File: src/rtl/giga_mc_ctrl.sv
// Multicycle sequencing controller for the Giga mini-MIPS core: steps the shared datapath
// through fetch/decode/execute/memory/writeback, handshakes with memory and counts retirements.
module giga_mc_ctrl #(
    parameter int unsigned MEM_TIMEOUT = 16,
    parameter int unsigned CNT_W       = 32
) (
    input  logic             clk_i,
    input  logic             rst_ni,
    input  logic             start_i,
    input  logic [5:0]       opcode_i,
    input  logic [5:0]       funct_i,
    input  logic             zero_i,
    input  logic             mem_ready_i,
    output logic             pc_we_o,
    output logic [1:0]       pc_src_o,
    output logic             ir_we_o,
    output logic             mdr_we_o,
    output logic             iord_o,
    output logic             mem_req_o,
    output logic             mem_we_o,
    output logic             alu_src_a_o,
    output logic [1:0]       alu_src_b_o,
    output logic [1:0]       alu_op_o,
    output logic             reg_dst_o,
    output logic             mem_to_reg_o,
    output logic             reg_we_o,
    output logic             freg_we_o,
    output logic             busy_o,
    output logic             halted_o,
    output logic             err_o,
    output logic [1:0]       err_code_o,
    output logic [CNT_W-1:0] retired_o
);

    localparam logic [5:0] OpR    = 6'b000000;
    localparam logic [5:0] OpCop1 = 6'b010001;
    localparam logic [5:0] OpAddi = 6'b001000;
    localparam logic [5:0] OpLw   = 6'b100011;
    localparam logic [5:0] OpSw   = 6'b101011;
    localparam logic [5:0] OpBeq  = 6'b000100;
    localparam logic [5:0] OpBne  = 6'b000101;
    localparam logic [5:0] OpJ    = 6'b000010;
    localparam logic [5:0] OpHalt = 6'b111111;

    localparam logic [1:0] ErrIllegal = 2'b01;
    localparam logic [1:0] ErrTimeout = 2'b10;

    localparam int unsigned    TmoW    = $clog2(MEM_TIMEOUT + 1);
    localparam logic [TmoW-1:0] TmoLast = TmoW'(MEM_TIMEOUT - 1);

    typedef enum logic [3:0] {
        StIdle, StFetch, StDecode, StExec, StMemRd, StMemWr,
        StWb, StBranch, StJump, StHalt, StErr
    } state_e;

    state_e           state_q, state_d;
    logic [5:0]       op_q, op_d;
    logic [5:0]       funct_q, funct_d;
    logic [TmoW-1:0]  tmo_q, tmo_d;
    logic [1:0]       err_code_q, err_code_d;
    logic [CNT_W-1:0] retired_q, retired_d;
    logic             retire;
    logic             mem_wait;
    logic             tmo_hit;

    // funct_q is held for the datapath's view of the decoded instruction; ALU control
    // decodes funct directly, so nothing in this block consumes it.
    logic unused_funct;
    assign unused_funct = ^funct_q;

    always_ff @(posedge clk_i or negedge rst_ni) begin
        if (!rst_ni) begin
            state_q    <= StIdle;
            op_q       <= '0;
            funct_q    <= '0;
            tmo_q      <= '0;
            err_code_q <= '0;
            retired_q  <= '0;
        end else begin
            state_q    <= state_d;
            op_q       <= op_d;
            funct_q    <= funct_d;
            tmo_q      <= tmo_d;
            err_code_q <= err_code_d;
            retired_q  <= retired_d;
        end
    end

    // The counter is zero whenever a wait is not in progress, so every memory state starts clean.
    assign mem_wait = (state_q == StFetch || state_q == StMemRd || state_q == StMemWr)
                      && !mem_ready_i;
    assign tmo_hit  = mem_wait && (tmo_q == TmoLast);
    assign tmo_d    = (mem_wait && !tmo_hit) ? tmo_q + TmoW'(1) : '0;

    always_comb begin
        state_d    = state_q;
        op_d       = op_q;
        funct_d    = funct_q;
        err_code_d = err_code_q;
        retire     = 1'b0;
        case (state_q)
            StIdle: if (start_i) state_d = StFetch;
            StFetch: begin
                if (mem_ready_i) begin
                    state_d = StDecode;
                end else if (tmo_hit) begin
                    state_d    = StErr;
                    err_code_d = ErrTimeout;
                end
            end
            StDecode: begin
                op_d    = opcode_i;
                funct_d = funct_i;
                case (opcode_i)
                    OpR, OpCop1, OpAddi, OpLw, OpSw: state_d = StExec;
                    OpBeq, OpBne:                    state_d = StBranch;
                    OpJ:                             state_d = StJump;
                    OpHalt:                          state_d = StHalt;
                    default: begin
                        state_d    = StErr;
                        err_code_d = ErrIllegal;
                    end
                endcase
            end
            StExec: begin
                if (op_q == OpLw)      state_d = StMemRd;
                else if (op_q == OpSw) state_d = StMemWr;
                else                   state_d = StWb;
            end
            StMemRd: begin
                if (mem_ready_i) begin
                    state_d = StWb;
                end else if (tmo_hit) begin
                    state_d    = StErr;
                    err_code_d = ErrTimeout;
                end
            end
            StMemWr: begin
                if (mem_ready_i) begin
                    state_d = StFetch;
                    retire  = 1'b1;
                end else if (tmo_hit) begin
                    state_d    = StErr;
                    err_code_d = ErrTimeout;
                end
            end
            StWb, StBranch, StJump: begin
                state_d = StFetch;
                retire  = 1'b1;
            end
            StHalt:  state_d = StHalt;
            StErr:   state_d = StErr;
            default: state_d = StErr;
        endcase
    end

    assign retired_d = retire ? retired_q + CNT_W'(1) : retired_q;

    always_comb begin
        pc_we_o      = 1'b0;
        pc_src_o     = 2'b00;
        ir_we_o      = 1'b0;
        mdr_we_o     = 1'b0;
        iord_o       = 1'b0;
        mem_req_o    = 1'b0;
        mem_we_o     = 1'b0;
        alu_src_a_o  = 1'b0;
        alu_src_b_o  = 2'b00;
        alu_op_o     = 2'b00;
        reg_dst_o    = 1'b0;
        mem_to_reg_o = 1'b0;
        reg_we_o     = 1'b0;
        freg_we_o    = 1'b0;
        case (state_q)
            StFetch: begin
                mem_req_o   = 1'b1;
                alu_src_b_o = 2'b01;
                ir_we_o     = mem_ready_i;
                pc_we_o     = mem_ready_i;
            end
            StDecode: alu_src_b_o = 2'b11;
            StExec: begin
                alu_src_a_o = 1'b1;
                if (op_q == OpR || op_q == OpCop1) begin
                    alu_src_b_o = 2'b00;
                    alu_op_o    = 2'b10;
                end else begin
                    alu_src_b_o = 2'b10;
                end
            end
            StMemRd: begin
                mem_req_o = 1'b1;
                iord_o    = 1'b1;
                mdr_we_o  = mem_ready_i;
            end
            StMemWr: begin
                mem_req_o = 1'b1;
                mem_we_o  = 1'b1;
                iord_o    = 1'b1;
            end
            StWb: begin
                case (op_q)
                    OpR: begin
                        reg_we_o  = 1'b1;
                        reg_dst_o = 1'b1;
                    end
                    OpAddi: reg_we_o = 1'b1;
                    OpLw: begin
                        reg_we_o     = 1'b1;
                        mem_to_reg_o = 1'b1;
                    end
                    OpCop1:  freg_we_o = 1'b1;
                    default: reg_we_o  = 1'b0;
                endcase
            end
            StBranch: begin
                alu_src_a_o = 1'b1;
                alu_op_o    = 2'b01;
                pc_src_o    = 2'b01;
                pc_we_o     = (op_q == OpBne) ? ~zero_i : zero_i;
            end
            StJump: begin
                pc_we_o  = 1'b1;
                pc_src_o = 2'b10;
            end
            default: pc_we_o = 1'b0;
        endcase
    end

    assign busy_o     = !(state_q == StIdle || state_q == StHalt || state_q == StErr);
    assign halted_o   = (state_q == StHalt);
    assign err_o      = (state_q == StErr);
    assign err_code_o = err_code_q;
    assign retired_o  = retired_q;

endmodule

File: config.mk
export PLATFORM = asap7
export DESIGN_NAME = giga_mc_ctrl
export DESIGN_NICKNAME = d
export VERILOG_FILES = /design/src/rtl/giga_mc_ctrl.sv
export SDC_FILE = /design/constraint.sdc
export NUM_CORES = 1
export LEC_CHECK = 0
export BUFFER_PORTS_ARGS = -buffer_cell BUFx2_ASAP7_75t_R
export CELL_PAD_IN_SITES_DETAIL_PLACEMENT = 1
export CELL_PAD_IN_SITES_GLOBAL_PLACEMENT = 1
export CORE_ASPECT_RATIO = 0.75
export CORE_MARGIN = 1.2
export CORE_UTILIZATION = 44
export CORNER = WC
export DETAILED_ROUTE_END_ITERATION = 12
export GPL_TIMING_DRIVEN = 0
export PLACE_DENSITY = 0.92
export SLEW_MARGIN = 25
export SYNTH_ARGS = -nofsm -noshare
export SYNTH_HDL_FRONTEND = slang
export SYNTH_SLANG_ARGS = --single-unit
File: constraint.sdc
# times in ps, capacitances in fF
create_clock -name clk_i -period 522 [get_ports clk_i]
set_input_delay 26.1 -clock clk_i [delete_from_list [all_inputs] [get_ports clk_i]]
set_output_delay 26.1 -clock clk_i [all_outputs]
set_load 1 [all_outputs]
==> results of run 1 <==
metal layers:
metal | wire length [um] | global-route usage | vias up
M1 | - | - | 1277
M2 | 378 | 0.180 | 1892
M3 | 508 | 0.170 | 172
M4 | 76 | 0.0186 | 53
M5 | 39 | 0.0260 | 0
M6 | 0 | 0 | 0
M7 | 0 | 0 | -
worst min-delay path: stages:
cell,delay (ps)
BUFx2,19
BUFx2,23
BUFx3,21
BUFx2,42
worst min path at each step:
stage	from	end
floorplan	rst_ni	err_code_o[0]$_DFFE_PN0P_
global placement	opcode_i[0]	op_q[0]$_DFFE_PN0P_
detailed placement	rst_ni	tmo_q[3]$_DFF_PN0_
CTS	rst_ni	retired_o[22]$_DFFE_PN0P_
global route	rst_ni	retired_o[24]$_DFFE_PN0P_
finish	rst_ni	retired_o[24]$_DFFE_PN0P_
metrics by stage:
step	hold slack (ps)	cells	instance area (um^2)	TNS, ps
floorplan	-2.15	361	45.2	0
global placement	73.9	486	51.6	0
detailed placement	24.1	488	52.2	-13.6
CTS	2.35	508	53.8	0
global route	0.786	511	54.0	0
finish	0.465	511	54.0	0
cells in the mapped netlist, types with 11 or more instances:
cell type    count  share of area
AND2x2          11          0.022
AND3x1          21          0.043
AO21x1          12          0.024
BUFx2           15          0.025
DFFASRHQNx1     49           0.43
INVx1           55          0.056
NOR2x1          16          0.032
OR3x1           22          0.045
OR4x1           21          0.050
OR5x1           13          0.035
XNOR2x2         25          0.093
cells by family (layout without fill, tap and decap cells):
family | Yosys count | in the layout
other | 1 | 49
XOR/XNOR | 32 | 32
buffers and inverters | 71 | 159
AO/OA/AOI/OAI | 34 | 34
flip-flops | 49 | 49
AND/OR/NAND/NOR | 126 | 126
state kept, by name, summed over array words and instances, names as in the netlist:
register and count:
retired_o 32, op_q 6, tmo_q 5, state_q 4, err_code_o 2
area by class of cell:
type,count,share of cell area
Buffer,16,0.0219
Clock buffer,8,0.0135
Inverter,55,0.0446
Multi-Input combinational cell,192,0.388
Sequential cell,49,0.344
Tap cell,62,0.0335
Tie cell,49,0.0397
Timing Repair Buffer,80,0.115
power groups by stage:
stage	clock network (mW)	registers, mW	logic [mW]
finish	0.0440	0.0648	0.0111
floorplan	0	0.0669	0.00494
detailed placement	0	0.0669	0.0101
CTS	0.0444	0.0649	0.0111
global placement	0	0.0670	0.00897
global route	0.0473	0.0648	0.0119
what timing repair did:
item | CTS | global route
pin swaps | 1 | 3
setup endpoints to repair | 2 | 5
setup buffers | 3 | 3
hold endpoints to repair | 32 | 0
hold buffers | 9 | 0
==> impl_metrics.py, run 1 <==
metrics = {
    "logic_synthesis": {
        "synth-xor-area-share": 0.121,
        "syn_area_per_cell_um2": 0.138,
        "synth_compound_area_frac": 0.0855,
        "synthFlopType": "DFFASRHQNx1",
        "yosys.area_share.adder": 0,
        "yosys.area_share.simple": 0.279,
        "synthCells": 313,
        "syn-cell-area_um2": 43.1,
        "yosysUniqueCellTypes": 29,
        "synth_comb_area_leader": "simple AND/OR/NAND/NOR gates",
        "synth-seq-cells": 49,
        "postSynth.asyncResetShare": 1.00,
        "seq_area_frac_synth": 0.431,
        "ys_warn_count": 1,
    },
    "drt": {
        "vias_per_cell": 6.64,
        "vias": 3394,
        "wl_um": 1000,
        "dr.pass1.iters": 3,
        "drc": 0,
        "drt_iter0_drc": 113,
        "ant_nets": 0,
        "wire_per_inst_um": 1.96,
    },
    "cells_and_area": {
        "syn_to_final_growth_pct": 25.2,
        "multi_input_area_um2": 20.9,
        "n_fill_cell": 710,
        "final_cell_mix": "95 x BUFx2, 55 x INVx1, 49 x DFFASRHQNx1, 49 x TIEHIx1, 25 x XNOR2x2",
        "n_antenna_cell": 0,
        "final_common_cell": "BUFx2",
        "ff_latch_area_um2": 18.6,
        "final_util": 0.569,
        "fin_nets": 465,
        "drive_gt1_frac": 0.345,
    },
    "global_routing": {
        "overflow": 0,
        "grtUsageTotal": 0.0813,
        "grt_pass1_wl_um": 1620,
        "grt_pass1_vias": 3276,
        "grt_max_degree": 24,
    },
    "timing": {
        "grt_setup_unrepaired": "false",
        "hold_viol_final": 0,
        "fin_worst_skew_ps": 5.62,
        "tightest_slew_ps": 93.2,
        "fin_crit_ps": 512,
        "finalWorstSetupSlack_ps": 10.3,
        "fmax_ghz": 1.95,
        "slew-limit-headroom": 0.709,
        "finalCritPeriodShare": 0.980,
        "setup_viol": 0,
        "maxSlewViolCount": 0,
    },
    "cts": {
        "clock_path_buffers": 2,
        "cts_resized": 0,
        "clock_latency_ps": 83,
        "h-tree-depth": 2,
        "clock_sinks": 49,
        "path_clk_slew_ps": 40,
        "cts_tree": "done",
        "root_buffer": "BUFx4",
        "cts_inserted_buffers": 5,
    },
    "power": {
        "clockPowerShare": 0.367,
        "ir_worst_vdd_v": 0.000750,
        "power.density_nw_per_um2": 2220,
        "leakage_nw": 671,
        "p_int_mw": 0.0861,
        "p_total_mw": 0.120,
        "p_sw_mw": 0.0333,
        "sequentialPowerShare": 0.540,
        "sw_frac_of_total": 0.277,
        "combinationalPowerShare": 0.093,
    },
    "critical_path": {
        "path_cells": "OR3x1 -> OR5x1 -> BUFx3 -> OR5x1 -> OR5x1 -> XNOR2x1",
        "worstPathRequired_ps": 575,
        "crit_cells": 6,
        "critPathMaxFanout": 9,
        "r2r_slack_ps": 10,
        "critPathTopFamily": "simple AND/OR/NAND/NOR gates",
        "startpoint": "retired_o[4]$_DFFE_PN0P_",
        "critPathCaptureType": "flop",
        "timing.rr.start": "retired_o[4]$_DFFE_PN0P_",
        "critPathLaunchType": "flop",
        "path_buf_inv": 1,
        "worst_ep_arrival_time_ps": 565,
        "cp_common_cell": "OR5x1",
        "critPathSlowestCell": "DFFASRHQNx1",
        "cp_slowest_stage_delay_ps": 101,
        "reg2regPathDepth": 6,
        "rr_endpoint": "retired_o[28]$_DFFE_PN0P_",
        "worstSetupPathType": "flop to flop",
        "crit_path_end": "retired_o[28]$_DFFE_PN0P_",
    },
    "die": {
        "coreArea_um2": 94.9,
        "die_height_um": 11.0,
        "die_width_um": 13.8,
        "num_io_pins": 71,
        "initial_core_util": 0.454,
        "die-area_um2": 152,
        "num_rows": 31,
    },
    "placed_design": {
        "gp_congestion": 0.567,
        "portBuffers": 63,
        "pre_cts_slack_ps": -6.97,
        "hpwl_um": 790,
    },
    "run": {
        "cap_violations": 0,
    },
    "min_path": {
        "hp-class": "input port to async pin",
    },
    "status": {
        "outcome": "completed",
    },
}
(Power assumes the default switching activity.)
==> run 2, diff against run 1 <==
Settings changed: CORE_UTILIZATION 44 to 40, PLACE_DENSITY 0.92 to 0.86.
==> run 2 against run 1 <==
  * Final cell count is 0.20% higher
  * Largest power group unchanged
  * Non-clock buffer count stayed put
  * Cell area is 0.16% higher
  * Largest cell class unchanged
==> impl_metrics.py, run 2 (synthesized netlist as in run 1, its figures left out) <==
metrics = {
    "drt": {
        "drc": 0,
        "wl_um": 989,
        "ant_nets": 0,
        "dr.pass1.iters": 4,
        "wire_per_inst_um": 1.93,
        "drt_iter0_drc": 95,
        "vias": 3399,
        "vias_per_cell": 6.64,
    },
    "cells_and_area": {
        "final_cell_mix": "93 x BUFx2, 55 x INVx1, 49 x DFFASRHQNx1, 49 x TIEHIx1, 25 x XNOR2x2",
        "n_fill_cell": 758,
        "fin_nets": 465,
        "syn_to_final_growth_pct": 25.4,
        "n_antenna_cell": 0,
        "final_util": 0.524,
        "final_cells": 512,
        "largest_reg_flops": 32,
        "drive_gt1_frac": 0.344,
        "final_common_cell": "BUFx2",
        "final_area_um2": 54.1,
    },
    "die": {
        "coreArea_um2": 103,
        "initial_core_util": 0.418,
        "num_rows": 32,
        "die_width_um": 14.4,
        "die_height_um": 11.4,
        "num_io_pins": 71,
        "die-area_um2": 164,
    },
    "critical_path": {
        "rr_endpoint": "retired_o[26]$_DFFE_PN0P_",
        "r2r_slack_ps": 19,
        "path_cells": "OR3x1 -> OR5x1 -> BUFx3 -> OR5x1 -> OR5x1 -> XNOR2x1",
        "crit_path_end": "retired_o[26]$_DFFE_PN0P_",
        "startpoint": "retired_o[2]$_DFFE_PN0P_",
        "worst_ep_arrival_time_ps": 557,
        "critPathMaxFanout": 9,
        "critPathCaptureType": "flop",
        "cp_common_cell": "OR5x1",
        "cp_slowest_stage_delay_ps": 100,
        "critPathLaunchType": "flop",
        "timing.rr.start": "retired_o[2]$_DFFE_PN0P_",
        "critPathSlowestCell": "DFFASRHQNx1",
        "worstPathRequired_ps": 575,
        "reg2regPathDepth": 6,
        "worstSetupPathType": "flop to flop",
    },
    "timing": {
        "slew-limit-headroom": 0.720,
        "fin_crit_ps": 503,
        "maxSlewViolCount": 0,
        "finalCritPeriodShare": 0.964,
        "grt_setup_unrepaired": "false",
        "finalSetupTns_ps": 0,
        "tightest_slew_ps": 89.7,
        "hold_viol_final": 0,
        "fmax_ghz": 1.99,
        "fin_worst_skew_ps": 6.47,
        "setup_viol": 0,
    },
    "power": {
        "sequentialPowerShare": 0.529,
        "sw_frac_of_total": 0.273,
        "p_int_mw": 0.0883,
        "combinationalPowerShare": 0.091,
        "power.density_nw_per_um2": 2260,
        "p_total_mw": 0.122,
        "clockPowerShare": 0.379,
        "p_sw_mw": 0.0335,
        "ir_worst_vdd_v": 0.00103,
        "leakage_nw": 671,
    },
    "cts": {
        "clock_latency_ps": 84,
        "cts_resized": 0,
        "clock_sinks": 49,
        "cts_tree": "done",
        "clock_path_buffers": 2,
        "path_clk_slew_ps": 39,
        "root_buffer": "BUFx4",
        "cts_inserted_buffers": 5,
        "h-tree-depth": 2,
    },
    "global_routing": {
        "grt_pass1_vias": 3311,
        "grt_pass1_wl_um": 1600,
        "grtUsageTotal": 0.0751,
        "grt_max_degree": 24,
        "overflow": 0,
    },
    "placed_design": {
        "place_inst": 490,
        "gp_congestion": 0.570,
        "hpwl_um": 773,
        "portBuffers": 63,
        "postPlaceCellArea_um2": 52.2,
    },
    "run": {
        "cap_violations": 0,
    },
    "status": {
        "outcome": "completed",
    },
    "min_path": {
        "min_path_cells": 3,
        "hp-class": "input port to flop",
    },
}
## run 2: changes by cell type in the layout (fill, tap and decap cells not counted), sizes merged
cell / delta
BUF: -1
## run 2: layer usage
layer  wire length [um]  track usage  up-vias
M7                    0            0        -
M6                    0            0        0
M5                   41       0.0194        0
M4                   75       0.0186       48
M3                  483        0.158      186
M2                  388        0.169     1889
M1                    -            -     1276
## run 2: stage by stage
stage / setup slack, ps / hold WS [ps]
final: 18.6 / 7.94
after global routing: 2.19 / 6.04
after CTS: 1.95 / 6.35
after detailed placement: -6.67 / 23.3
after global placement: -1.59 / 73.8
after floorplan: 20.7 / -2.15
## run 2: what timing repair did
| action | in CTS | in global routing |
|---|---|---|
| hold buffers | 10 | 0 |
| endpoints found under the setup margin | 2 | 2 |
| setup buffers | 2 | 3 |
| pin swaps | 1 | 4 |
| hold endpoints to repair | 55 | 0 |
## run 2: layout make-up
class | instances | area [um^2] | share of cell area
Clock buffer | 7 | 0.758 | 0.0140
Buffer | 16 | 1.18 | 0.0218
Inverter | 55 | 2.41 | 0.0445
Sequential cell | 49 | 18.6 | 0.343
Multi-Input combinational cell | 192 | 20.9 | 0.387
Timing Repair Buffer | 80 | 6.23 | 0.115
Tie cell | 49 | 2.14 | 0.0396
Tap cell | 64 | 1.87 | 0.0345
## run 2: worst min path at each step
| stage | startpoint | to | slack [ps] |
|---|---|---|---|
| finish | opcode_i[0] | op_q[0]$_DFFE_PN0P_ | 8 |
| CTS | opcode_i[0] | op_q[0]$_DFFE_PN0P_ | 6 |
| global placement | opcode_i[0] | op_q[0]$_DFFE_PN0P_ | 74 |
| floorplan | rst_ni | err_code_o[0]$_DFFE_PN0P_ | -2 |
| global route | opcode_i[0] | op_q[0]$_DFFE_PN0P_ | 6 |
| detailed placement | rst_ni | retired_o[9]$_DFFE_PN0P_ | 23 |
## run 2: critical path, delay by kind of cell, from the launching register on
kind	cells	cell delay, ps
XOR/XNOR	1	22
flip-flops	1	100
buffers and inverters	1	42
AND/OR/NAND/NOR	4	309
## run 2: power groups by stage
stage / registers [mW] / clock network [mW] / logic (mW)
detailed placement: 0.0670 / 0 / 0.0101
global route: 0.0648 / 0.0496 / 0.0120
floorplan: 0.0669 / 0 / 0.00494
global placement: 0.0670 / 0 / 0.00899
CTS: 0.0648 / 0.0469 / 0.0111
finish: 0.0648 / 0.0464 / 0.0112
